### src/rtl/present_pkg.sv
// Shared PRESENT-style 16-bit cipher primitives and the engine state type.
package present_pkg;

    localparam int ROUNDS_DEF = 8;

    typedef enum logic [2:0] {
        ST_IDLE,
        ST_EXPAND,
        ST_READY,
        ST_ROUND,
        ST_HOLD
    } state_e;

    // Nibble n of each table sits at bits [4n+3:4n].
    localparam logic [63:0] SBOX_TBL     = 64'h2174_8FE3_DA09_B65C;
    localparam logic [63:0] INV_SBOX_TBL = 64'hA970_364B_D21C_8FE5;

    function automatic logic [3:0] sbox(input logic [3:0] n);
        return SBOX_TBL[{n, 2'b00} +: 4];
    endfunction

    function automatic logic [3:0] inv_sbox(input logic [3:0] n);
        return INV_SBOX_TBL[{n, 2'b00} +: 4];
    endfunction

    // Destination of bit i under the forward bit permutation.
    function automatic logic [3:0] p_idx(input logic [3:0] i);
        logic [5:0] m;
        m = {i, 2'b00} % 6'd15;
        return (i == 4'd15) ? 4'd15 : m[3:0];
    endfunction

    function automatic logic [19:0] next_key(input logic [19:0] k, input logic [4:0] r);
        logic [19:0] t;
        t         = {k[12:0], k[19:13]};
        t[19:16]  = sbox(t[19:16]);
        t[7:3]    = t[7:3] ^ r;
        return t;
    endfunction

endpackage

### src/rtl/present_inv_round.sv
// One combinational inverse round: undo bit permutation, undo S-box, strip round key.
module present_inv_round
    import present_pkg::*;
(
    input  logic [15:0] state_i,
    input  logic [15:0] rkey_i,
    output logic [15:0] state_o
);

    logic [15:0] unperm;
    logic [15:0] unsub;

    genvar gi;
    for (gi = 0; gi < 16; gi++) begin : g_perm
        assign unperm[gi] = state_i[p_idx(4'(gi))];
    end

    for (gi = 0; gi < 4; gi++) begin : g_sbox
        assign unsub[4*gi +: 4] = inv_sbox(unperm[4*gi +: 4]);
    end

    assign state_o = unsub ^ rkey_i;

endmodule

### src/rtl/cbc_decrypt_engine.sv
// CBC-mode block decryptor: expands the key once per configuration, then
// runs one inverse round per cycle per 16-bit ciphertext block.
module cbc_decrypt_engine
    import present_pkg::*;
#(
    parameter int ROUNDS = ROUNDS_DEF,
    parameter int NBLK   = 8
) (
    input  logic        clk,
    input  logic        rst_n,
    input  logic        cfg_valid,
    output logic        cfg_ready,
    input  logic [19:0] key,
    input  logic [15:0] init_vec,
    input  logic        in_valid,
    output logic        in_ready,
    input  logic [15:0] ct_block,
    output logic        out_valid,
    input  logic        out_ready,
    output logic [15:0] pt_block,
    output logic        out_last
);

    localparam int RW = $clog2(ROUNDS + 1);
    localparam int CW = (NBLK > 1) ? $clog2(NBLK) : 1;

    state_e          state_q;
    logic [19:0]     kreg_q;
    logic [15:0]     iv_q;
    logic [15:0]     chain_q;
    logic [15:0]     data_q;
    logic [15:0]     ct_save_q;
    logic [15:0]     pt_q;
    logic [RW-1:0]   cnt_q;
    logic [CW-1:0]   blk_q;
    logic            out_valid_q;
    logic            out_last_q;
    logic [15:0]     key_q [ROUNDS+1];

    logic [RW-1:0]   rk_idx;
    logic [15:0]     round_out;
    logic            cfg_hs;
    logic            in_hs;

    // A simultaneous key offer in READY wins; the block is simply not accepted.
    assign cfg_ready = (state_q == ST_IDLE) || (state_q == ST_READY);
    assign in_ready  = ((state_q == ST_READY) && !cfg_valid) ||
                       ((state_q == ST_HOLD) && out_ready);
    assign cfg_hs    = cfg_valid && cfg_ready;
    assign in_hs     = in_valid && in_ready;

    assign out_valid = out_valid_q;
    assign out_last  = out_last_q;
    assign pt_block  = pt_q;

    assign rk_idx = (cnt_q == '0) ? '0 : cnt_q - 1'b1;

    present_inv_round u_round (
        .state_i (data_q),
        .rkey_i  (key_q[rk_idx]),
        .state_o (round_out)
    );

    always_ff @(posedge clk or negedge rst_n) begin
        if (!rst_n) begin
            for (int i = 0; i <= ROUNDS; i++) key_q[i] <= '0;
        end else if (state_q == ST_EXPAND) begin
            key_q[cnt_q] <= kreg_q[19:4];
        end
    end

    always_ff @(posedge clk or negedge rst_n) begin
        if (!rst_n) begin
            state_q     <= ST_IDLE;
            kreg_q      <= '0;
            iv_q        <= '0;
            chain_q     <= '0;
            data_q      <= '0;
            ct_save_q   <= '0;
            pt_q        <= '0;
            cnt_q       <= '0;
            blk_q       <= '0;
            out_valid_q <= 1'b0;
            out_last_q  <= 1'b0;
        end else begin
            case (state_q)
                ST_IDLE, ST_READY: begin
                    if (cfg_hs) begin
                        kreg_q  <= key;
                        iv_q    <= init_vec;
                        chain_q <= init_vec;
                        blk_q   <= '0;
                        cnt_q   <= '0;
                        state_q <= ST_EXPAND;
                    end else if (in_hs) begin
                        data_q    <= ct_block ^ key_q[ROUNDS];
                        ct_save_q <= ct_block;
                        cnt_q     <= RW'(ROUNDS);
                        state_q   <= ST_ROUND;
                    end
                end
                ST_EXPAND: begin
                    kreg_q <= next_key(kreg_q, 5'(cnt_q + 1'b1));
                    cnt_q  <= cnt_q + 1'b1;
                    if (cnt_q == RW'(ROUNDS)) state_q <= ST_READY;
                end
                ST_ROUND: begin
                    if (cnt_q == '0) begin
                        pt_q        <= data_q ^ chain_q;
                        out_valid_q <= 1'b1;
                        out_last_q  <= (blk_q == CW'(NBLK - 1));
                        chain_q     <= ct_save_q;
                        state_q     <= ST_HOLD;
                    end else begin
                        data_q <= round_out;
                        cnt_q  <= cnt_q - 1'b1;
                    end
                end
                ST_HOLD: begin
                    if (out_ready) begin
                        out_valid_q <= 1'b0;
                        out_last_q  <= 1'b0;
                        blk_q       <= out_last_q ? '0 : blk_q + 1'b1;
                        if (out_last_q) chain_q <= iv_q;
                        if (in_hs) begin
                            data_q    <= ct_block ^ key_q[ROUNDS];
                            ct_save_q <= ct_block;
                            cnt_q     <= RW'(ROUNDS);
                            state_q   <= ST_ROUND;
                        end else begin
                            state_q <= ST_READY;
                        end
                    end
                end
                default: state_q <= ST_IDLE;
            endcase
        end
    end

endmodule

### config.mk
export PLATFORM = asap7
export DESIGN_NAME = cbc_decrypt_engine
export DESIGN_NICKNAME = d
export VERILOG_FILES = /design/src/rtl/present_pkg.sv /design/src/rtl/present_inv_round.sv /design/src/rtl/cbc_decrypt_engine.sv
export SDC_FILE = /design/constraint.sdc
export NUM_CORES = 1
export LEC_CHECK = 0
export ABC_AREA = 1
export BUFFER_PORTS_ARGS = -buffer_cell BUFx4_ASAP7_75t_R
export CAP_MARGIN = 10
export CORE_ASPECT_RATIO = 0.75
export CORE_MARGIN = 0.75
export CORE_UTILIZATION = 61
export CORNER = TC
export DETAILED_ROUTE_END_ITERATION = 6
export PLACE_DENSITY = 0.81
export SETUP_SLACK_MARGIN = 15.0
export SYNTH_ARGS = -nofsm -noshare
export SYNTH_HDL_FRONTEND = slang
export SYNTH_SLANG_ARGS = --single-unit
### constraint.sdc
# times in ps, capacitances in fF
create_clock -name clk -period 610 [get_ports clk]
set_clock_uncertainty 15 [all_clocks]
set_input_delay 61 -clock clk [delete_from_list [all_inputs] [get_ports clk]]
set_output_delay 61 -clock clk [all_outputs]
set_load 2 [all_outputs]
==> flow_metrics.env, run 1 <==
export IMPL_outcome="finished clean"
export IMPL_ys_ff_latch=256
export IMPL_min_path_type="in -> reg"
export IMPL_ir_drop_mv=6.96
export IMPL_grt_max_degree=120
export IMPL_grt_pass1_wl_um=7950
export IMPL_die_area_um2=436
export IMPL_routed_wl_um=5190
export IMPL_antenna_left=0
export IMPL_grt_pass1_vias=14200
export IMPL_finalSetupViolations=0
export IMPL_finalPower_mw=3.53
export IMPL_finalCriticalPeriod_ps=478
export IMPL_antenna_cells=0
export IMPL_clock_latency_ps=87
export IMPL_place_area_um2=245
export IMPL_highest_layer="M6"
export IMPL_fin_area_um2=255
export IMPL_rows=61
export IMPL_p_switching_mw=1.66
export IMPL_vias=16200
export IMPL_async_flop_share_pct=100
export IMPL_synth_area_top_cells="DFFASRHQNx1, NOR2x1, AO21x1, AOI21x1, NAND2x1"
export IMPL_intPower_mw=1.88
export IMPL_wl_m3_um=2420
export IMPL_synth_ff_type="DFFASRHQNx1"
export IMPL_grt_ovfl_total=0
export IMPL_startpoint_type="flip-flop"
export IMPL_crit_path_end_kind="flip-flop"
export IMPL_cts_hold_buf=50
export IMPL_drv_cap=0
export IMPL_drt_initial_drc_count=462
export IMPL_cts_tree="built"
export IMPL_rsz0062_at_grt="no"
export IMPL_yosysWarningCount=1
export IMPL_cts_buffers=15
export IMPL_drv_slew=0
export IMPL_synth_cell_type_count=38
export IMPL_stdcell_count=2139
export IMPL_drc=0
export IMPL_drive_above_1_share_pct=18.5
export IMPL_clk_path_buf_depth=3
export IMPL_yosysTopAreaCell="DFFASRHQNx1"
export IMPL_dieWidth_um=23.9
export IMPL_hold_viol_final=0
export IMPL_share_seq_of_total_power_pct=29.0
export IMPL_swShare_pct=46.9
export IMPL_start_util_pct=62.2
export IMPL_coreArea_um2=367
export IMPL_cts_max_level=1
export IMPL_grt_usage_pct=14.4
export IMPL_vias_per_cell=7.57
export IMPL_port_buffers=76
export IMPL_period_share_pct=78.4
export IMPL_p_per_area_nw_per_um2=13900
export IMPL_required_ps=658
export IMPL_post_cts_resized=0
export IMPL_syn_area_um2=229
export IMPL_dp_cells=2060
export IMPL_drt_wirelength_per_cell_um=2.43
export IMPL_max_slew_margin_pct=37.5
export IMPL_synth_top_cell_area_share_pct=42.4
export IMPL_reg2regPathDepth=7
export IMPL_io_pins=77
export IMPL_wirelength_m2_um=1820
export IMPL_syn_inst=1692
export IMPL_place_gp_congestion=0.617
export IMPL_synth_seq_area_share_pct=42.4
export IMPL_fin_nets=2065
export IMPL_setup_worst_path_class="reg -> reg"
export IMPL_clock_sinks=256
export IMPL_clock_fmax_ghz=2.09
export IMPL_pwr_share_clk_pct=9.8
export IMPL_syn_area_per_cell_um2=0.135
export IMPL_syn2layout_area_growth_pct=11.4
export IMPL_drt_pre_antenna_iters=4
export IMPL_clkTransAtPathRegs_ps=21
export IMPL_cts_setup_buffers=0
export IMPL_hpwl_um=3660
export IMPL_m4_length_um=853
export IMPL_pwr_share_comb_pct=61.2
export IMPL_arrival_ps=526
export IMPL_die_y_um=18.3
export IMPL_fin_tns_setup_ps=0
export IMPL_worstMarginPinSlew_ps=200
export IMPL_cts_root_buf="BUFx8"
export IMPL_p_leak_nw=164
export IMPL_crit_path_max_fanout=32
export IMPL_hold_path_depth=3
export IMPL_fin_util_pct=69.4
## flip-flops by register name, indices dropped and copies added, names as in the netlist, 4 cells and up
| signal | count |
|---|---|
| data_q | 16 |
| key_q | 144 |
| kreg_q | 20 |
| cnt_q | 4 |
| pt_block | 16 |
| chain_q | 16 |
| iv_q | 16 |
| ct_save_q | 16 |
## final timing paths
path / startpoint / to / slack (ps)
max: cnt_q[0]$_DFFE_PN0P_ / chain_q[8]$_DFFE_PN0P_ / 132
min: key[6] / kreg_q[6]$_DFFE_PN0P_ / 4
max reg2reg: cnt_q[0]$_DFFE_PN0P_ / chain_q[8]$_DFFE_PN0P_ / 132
min reg2reg: kreg_q[3]$_DFFE_PN0P_ / kreg_q[3]$_DFFE_PN0P_ / 46
max in group asynchronous: rst_n / key_q[75]$_DFFE_PN0P_ / 406
min in group asynchronous: rst_n / ct_save_q[2]$_DFFE_PN0P_ / 11
## layout make-up
| class | instances | area, um^2 |
|---|---|---|
| repair buffers | 150 | 14.4 |
| flip-flops and latches | 256 | 97.0 |
| inverters | 196 | 8.59 |
| well taps | 122 | 3.56 |
| clock inverters | 11 | 1.24 |
| fillers | 1892 | 112 |
| tie cells | 256 | 11.2 |
| clock buffers | 15 | 4.37 |
| multi-input cells | 1133 | 114 |
## worst max-delay path, cell delays in order, from the launching register on
cell and delay, ps:
DFFASRHQNx1 111, AND2x4 42, NAND2x2 33, AND2x4 44, AO21x1 33, OR4x2 91, NAND2x1 32, OA21x2 26
## routing by layer
metal	track usage, %	vias to the layer above
M7	0	-
M6	0	0
M5	1.67	2
M4	3.92	97
M3	27.0	1347
M2	38.6	8901
M1	-	5839
## kinds of logic after synthesis
group           after synthesis  share of synthesized area, %
compound gates              516                          23.6
xor+xnor                     53                          3.72
other cells                   1                        0.0191
buf+inv                     302                          7.51
simple gates                564                          22.7
flops                       256                          42.4
## power groups by stage
| stage | Sequential, mW | Combinational (mW) | Clock, mW |
|---|---|---|---|
| finish | 1.02 | 2.16 | 0.348 |
| floorplan | 0.969 | 1.93 | 0 |
| CTS | 1.02 | 2.15 | 0.348 |
| global route | 1.04 | 2.26 | 0.364 |
| detailed placement | 1.03 | 2.13 | 0 |
| global placement | 1.03 | 2.11 | 0 |
## per-stage QoR
stage,setup WS [ps],hold slack (ps)
finish,132,4.46
floorplan,261,24.8
CTS,149,1.43
global route,126,0.0707
global placement,162,44.8
detailed placement,156,46.2
## synth_stat cells, types with 6 or more instances
cell	n
AND3x1	36
OA211x2	7
XNOR2x2	7
DFFASRHQNx1	256
OR3x1	8
NAND3x1	8
AO21x2	6
XOR2x2	46
NAND2x1	122
BUFx3	9
OAI21x1	85
AO221x1	16
AOI211x1	9
BUFx2	85
AOI21x1	94
OAI22x1	10
AO21x1	238
NOR3x1	22
INVx1	195
BUFx6f	8
AO32x1	14
OA21x2	34
AND2x2	88
NOR2x1	272
## layout by cell type, fill, tap and decap left out, types with 51 or more instances in the layout
cell and n:
DFFASRHQNx1 256, NOR2x1 272, BUFx2 51, AOI21x1 94
TIEHIx1 256, AO21x1 238, INVx1 195, OAI21x1 85
BUFx4 75, NAND2x1 122, AND2x2 88
(Power assumes the default switching activity.)
==> run 2: changes to the inputs <==
==> constraint.sdc (replaced) <==
# times in ps, capacitances in fF
create_clock -name clk -period 470 [get_ports clk]
set_clock_uncertainty 15 [all_clocks]
set_input_delay 47 -clock clk [delete_from_list [all_inputs] [get_ports clk]]
set_output_delay 47 -clock clk [all_outputs]
set_load 2 [all_outputs]
==> run 2 against run 1 <==
Net effect:
- via count is 2.7% higher
- die area is the same
- sequential share of layout area is 0.75 points lower
- flip-flop and latch count did not move
- routed wire length is 1.2% higher
- critical path depth increased by 4
- highest routed layer is now M5
- register-to-register slack worse by 92 ps
- core utilization up 1.4 points
- cell area grew 2.0%
- clock power up 36%
- largest cell class unchanged
==> flow_metrics.env, run 2 (same netlist as run 1, synthesis figures left out) <==
export IMPL_cts_buffers=15
export IMPL_rows=61
export IMPL_routed_wl_um=5250
export IMPL_syn2layout_area_growth_pct=13.7
export IMPL_drt_wirelength_per_cell_um=2.38
export IMPL_place_gp_congestion=0.593
export IMPL_clock_latency_ps=84
export IMPL_max_slew_margin_pct=7.12
export IMPL_grt_usage_pct=14.6
export IMPL_drc=0
export IMPL_grt_util_m3_pct=28.6
export IMPL_crit_path_max_fanout=65
export IMPL_cts_tree="built"
export IMPL_pwr_share_comb_pct=61.4
export IMPL_cts_max_level=1
export IMPL_min_path_type="in -> async"
export IMPL_outcome="finished clean"
export IMPL_grt_pass1_wl_um=8120
export IMPL_p_switching_mw=2.14
export IMPL_die_area_um2=436
export IMPL_arrival_ps=478
export IMPL_share_seq_of_total_power_pct=28.4
export IMPL_grt_pass1_vias=15100
export IMPL_finalSetupViolations=0
export IMPL_largestRegisters="key_q (144), kreg_q (20)"
export IMPL_antenna_cells=0
export IMPL_worst_slack_ps=39.5
export IMPL_start_util_pct=62.2
export IMPL_stdcell_count=2205
export IMPL_clock_sinks=256
export IMPL_drive_above_1_share_pct=21.1
export IMPL_grt_ovfl_total=0
export IMPL_gr_usage_m4_pct=4.53
export IMPL_drt_initial_drc_count=587
export IMPL_mostFrequentLayoutCell="NOR2x1"
export IMPL_final_cell_mix="NOR2x1, DFFASRHQNx1, TIEHIx1"
export IMPL_swShare_pct=46.1
export IMPL_dp_cells=2077
export IMPL_gr_usage_m2_pct=37.0
export IMPL_worstMarginPinSlew_ps=297
export IMPL_grt_max_degree=100
export IMPL_finalCriticalPeriod_ps=430
export IMPL_die_y_um=18.3
export IMPL_io_pins=77
export IMPL_drt_pre_antenna_iters=4
export IMPL_post_place_ws_ps=60.2
export IMPL_port_buffers=76
export IMPL_fin_tns_setup_ps=0
export IMPL_grt_busiest_layer="M2"
export IMPL_coreArea_um2=367
export IMPL_ir_drop_mv=7.48
export IMPL_p_per_area_nw_per_um2=17900
export IMPL_fin_area_um2=260
export IMPL_clock_fmax_ghz=2.32
export IMPL_crit_path_end_kind="flip-flop"
export IMPL_cts_hold_buf=104
export IMPL_cts_setup_buffers=0
export IMPL_antenna_left=0
export IMPL_finalPower_mw=4.64
export IMPL_fin_nets=2133
export IMPL_place_area_um2=247
export IMPL_period_share_pct=91.6
export IMPL_regMostFlops="key_q"
export IMPL_largest_reg_flops=144
export IMPL_clk_path_buf_depth=3
export IMPL_cts_root_buf="BUFx8"
export IMPL_post_cts_resized=0
export IMPL_hpwl_um=3760
export IMPL_required_ps=517
export IMPL_pwr_share_clk_pct=10.2
export IMPL_rsz0062_at_grt="no"
export IMPL_hold_viol_final=0
export IMPL_setup_worst_path_class="reg -> reg"
export IMPL_vias=16600
export IMPL_drv_cap=0
export IMPL_p_leak_nw=170
export IMPL_vias_per_cell=7.54
export IMPL_intPower_mw=2.50
export IMPL_drv_slew=0
export IMPL_dieWidth_um=23.9
export IMPL_startpoint_type="flip-flop"
export IMPL_clkTransAtPathRegs_ps=18
==> run 2: changes by cell type in the layout (fill, tap and decap cells not counted) <==
cell / change
BUFx2: +54
BUFx24: -2
BUFx8: +2
INVx3: -2
CKINVDCx6p67: -1
INVx8: -1
BUFx6f: +4
INVx4: -5
BUFx3: +11
BUFx10: +6
==> run 2: through the flow <==
step | util (%) | hold slack (ps)
final | 70.8 | 2.50
after global routing | 70.8 | 3.73
after CTS | 70.8 | 4.25
after detailed placement | 67.1 | 45.2
after global placement | 67.1 | 45.0
after floorplan | - | 10.8
==> run 2: layer usage <==
layer	part of all wire [%]	wire (um)
M2	34	1770
M3	48	2520
M4	16	863
M5	1.9	100
M6	0	0
M7	0	0
==> run 2: final cells by class <==
cell class,count,area [um^2]
clock buffers,22,5.61
fillers,1757,107
clock inverters,2,0.160
well taps,122,3.56
flip-flops and latches,256,97.0
repair buffers,218,19.4
inverters,196,8.59
multi-input cells,1133,114
tie cells,256,11.2
==> run 2: path summary, 6_finish.rpt <==
| kind | startpoint | endpoint | slack (ps) | depth (start not counted) |
|---|---|---|---|---|
| setup / recovery | cnt_q[1]$_DFFE_PN0P_ | data_q[7]$_DFFE_PN0P_ | 40 | 11 |
| hold / removal | rst_n | ct_save_q[10]$_DFFE_PN0P_ | 3 | 4 |
| setup reg to reg | cnt_q[1]$_DFFE_PN0P_ | data_q[7]$_DFFE_PN0P_ | 40 | 11 |
| hold reg to reg | kreg_q[3]$_DFFE_PN0P_ | kreg_q[3]$_DFFE_PN0P_ | 44 | 1 |
| max in group asynchronous | rst_n | key_q[22]$_DFFE_PN0P_ | 257 | 5 |
| min in group clk | out_ready | state_q[2]$_DFFE_PN0P_ | 9 | 4 |
==> run 2: worst max-delay path, cell delays in order, from the launching register on <==
cell and delay, ps:
DFFASRHQNx1 87, INVx1 44, OAI21x1 17, BUFx10 33
BUFx3 55, NAND2x1 18, AOI21x1 15, NAND2x1 27
NAND2x1 15, AOI21x1 16, OAI21x1 13, AOI21x1 15
==> run 2: power by group through the flow <==
stage | Sequential (mW) | Clock, mW | Combinational [mW]
2_1_floorplan | 1.26 | 0 | 2.50
3_3_place_gp | 1.32 | 0 | 2.77
3_5_place_dp | 1.33 | 0 | 2.80
4_1_cts | 1.32 | 0.475 | 2.83
5_1_grt | 1.34 | 0.495 | 2.97
6_report | 1.32 | 0.474 | 2.85
==> run 3: changes to the inputs <==
--- a/config.mk
+++ b/config.mk
@@ -13,7 +13,8 @@
 export CORE_UTILIZATION = 61
 export CORNER = TC
 export DETAILED_ROUTE_END_ITERATION = 6
-export PLACE_DENSITY = 0.81
+export GPL_TIMING_DRIVEN = 0
+export PLACE_DENSITY = 0.79
 export SETUP_SLACK_MARGIN = 15.0
 export SYNTH_ARGS = -nofsm -noshare
 export SYNTH_HDL_FRONTEND = slang
==> run 3 against run 2 <==
Net effect:
- power increased by 2.2%
- worst hold slack improved by 4.4 ps
- count of clock-buffer cells in the layout decreased by 1
- cell area increased by 2.4%
- clock power decreased by 1%
- non-clock buffer count increased by 72
- routed wire length increased by 9.2%
- cell count increased by 3.4%
- critical endpoint is now in_ready
==> flow_metrics.env, run 3 (same netlist as run 1, synthesis figures left out) <==
export IMPL_outcome="finished clean"
export IMPL_fin_nets=2205
export IMPL_crit_path_max_fanout=7
export IMPL_vias_per_cell=7.65
export IMPL_startpoint_type="flip-flop"
export IMPL_reg2regPathDepth=12
export IMPL_worst_slack_ps=52.2
export IMPL_grt_pass1_wl_um=8620
export IMPL_max_stage_delay_ps=79
export IMPL_post_place_ws_ps=67.1
export IMPL_setup_worst_path_class="reg -> out"
export IMPL_r2r_start="cnt_q[3]$_DFFE_PN0P_"
export IMPL_p_leak_nw=178
export IMPL_max_slew_margin_pct=32.1
export IMPL_hold_viol_final=0
export IMPL_crit_path_end_kind="output port"
export IMPL_cts_tree="built"
export IMPL_drv_slew=0
export IMPL_regMostFlops="key_q"
export IMPL_cts_root_buf="BUFx8"
export IMPL_coreArea_um2=367
export IMPL_cts_setup_buffers=0
export IMPL_period_share_pct=88.9
export IMPL_place_area_um2=252
export IMPL_drv_cap=0
export IMPL_ff2ff_setup_slack_ps=57
export IMPL_drt_wirelength_per_cell_um=2.52
export IMPL_crit_path_top_delay_cell="DFFASRHQNx1"
export IMPL_rsz0062_at_grt="no"
export IMPL_antenna_left=0
export IMPL_path_cells="NAND2x1 -> NOR2x1 -> NAND2x1 -> OA21x2 -> INVx1 -> BUFx4"
export IMPL_rows=61
export IMPL_vias=17400
export IMPL_start_util_pct=62.2
export IMPL_hpwl_um=4380
export IMPL_grt_max_degree=90
export IMPL_worst_path_most_repeated_cell="NAND2x1"
export IMPL_antenna_cells=0
export IMPL_min_path_type="in -> async"
export IMPL_finalPower_mw=4.75
export IMPL_die_y_um=18.3
export IMPL_clock_latency_ps=87
export IMPL_finalCriticalPeriod_ps=418
export IMPL_fin_tns_setup_ps=0
export IMPL_path_buf_inv=2
export IMPL_fin_util_pct=72.4
export IMPL_clkTransAtPathRegs_ps=19
export IMPL_place_gp_congestion=0.644
export IMPL_grt_ovfl_total=0
export IMPL_largestRegisters="key_q (144), kreg_q (20)"
export IMPL_mostFrequentLayoutCell="NOR2x1"
export IMPL_dieWidth_um=23.9
export IMPL_io_pins=77
export IMPL_required_ps=408
export IMPL_finalSetupViolations=0
export IMPL_p_per_area_nw_per_um2=17800
export IMPL_cts_buffers=15
export IMPL_grt_usage_pct=15.8
export IMPL_drc=0
export IMPL_largest_reg_flops=144
export IMPL_die_area_um2=436
export IMPL_fill_cells=1871
export IMPL_clk_path_buf_depth=3
export IMPL_worstMarginPinSlew_ps=217
export IMPL_syn2layout_area_growth_pct=16.3
export IMPL_cts_max_level=1
export IMPL_drt_initial_drc_count=384
export IMPL_grt_pass1_vias=15400
export IMPL_drive_above_1_share_pct=23.8
export IMPL_port_buffers=76
export IMPL_reg2reg_to="data_q[7]$_DFFE_PN0P_"
export IMPL_routed_wl_um=5730
export IMPL_drt_pre_antenna_iters=4
export IMPL_cp_top_family="simple AND/OR/NAND/NOR gates"
export IMPL_arrival_ps=356
export IMPL_ir_drop_mv=5.88
export IMPL_post_cts_resized=0
export IMPL_clock_fmax_ghz=2.39
export IMPL_clock_sinks=256
export IMPL_final_cell_mix="NOR2x1, DFFASRHQNx1, TIEHIx1"
export IMPL_fin_area_um2=266
==> run 3: cell types whose count changed in the layout (fill, tap and decap cells not counted) <==
cell and delta:
INVx8 +1, BUFx4f +1, BUFx4 +2, INVx3 +1
BUFx5 +1, BUFx3 -20, BUFx10 -4, CKINVDCx5p33 +1
BUFx24 +3, BUFx6f +1, BUFx8 -1, BUFx2 +88
==> run 3: cell type report <==
type | instances | area (um^2) | area share, %
multi-input combinational | 1133 | 114 | 43.0
sequential | 256 | 97.0 | 36.5
timing repair buffer | 184 | 16.8 | 6.31
tie | 256 | 11.2 | 4.21
buffer | 106 | 8.59 | 3.23
inverter | 196 | 8.59 | 3.23
clock buffer | 21 | 5.18 | 1.95
tap | 122 | 3.56 | 1.34
clock inverter | 5 | 0.700 | 0.263
==> run 3: worst max-delay path by stage <==
stage / start / endpoint / slack (ps) / cells past startpoint
3_5_place_dp: cnt_q[3]$_DFFE_PN0P_ / data_q[7]$_DFFE_PN0P_ / 67 / 11
6_report: state_q[0]$_DFFE_PN0P_ / in_ready / 52 / 6
5_1_grt: state_q[0]$_DFFE_PN0P_ / in_ready / 37 / 6
4_1_cts: state_q[0]$_DFFE_PN0P_ / in_ready / 51 / 6
3_3_place_gp: cnt_q[3]$_DFFE_PN0P_ / data_q[7]$_DFFE_PN0P_ / 72 / 11
2_1_floorplan: state_q[0]$_DFFE_PN0P_ / data_q[5]$_DFFE_PN0P_ / 121 / 9
==> run 3: report_power, final <==
part | internal, mW | switching [mW] | total, mW
clock network | 0.235 | 0.234 | 0.469
registers | 1.04 | 0.236 | 1.28
logic | 1.26 | 1.74 | 3.00
==> run 3: metal layers <==
layer / track usage [%] / wire length, um
M7: 0 / 0
M6: 0 / 6
M5: 2.09 / 119
M4: 6.48 / 1120
M3: 28.8 / 2550
M2: 41.5 / 1930
==> run 3: worst min-delay path, cell delays in order <==
cell and delay [ps]:
BUFx2 13, BUFx2 16, BUFx2 16, BUFx8 21, BUFx24 26
==> run 3: through the flow <==
step	hold slack, ps	instances
CTS	2.78	2279
finish	6.93	2279
floorplan	10.8	1947
global route	2.46	2279
detailed placement	39.2	2148
global placement	45.0	2145
==> run 3: what timing repair did <==
action / CTS / global route
hold endpoints to repair: 125 / 0
endpoints found under the setup margin: 0 / 0
hold buffers: 105 / 0
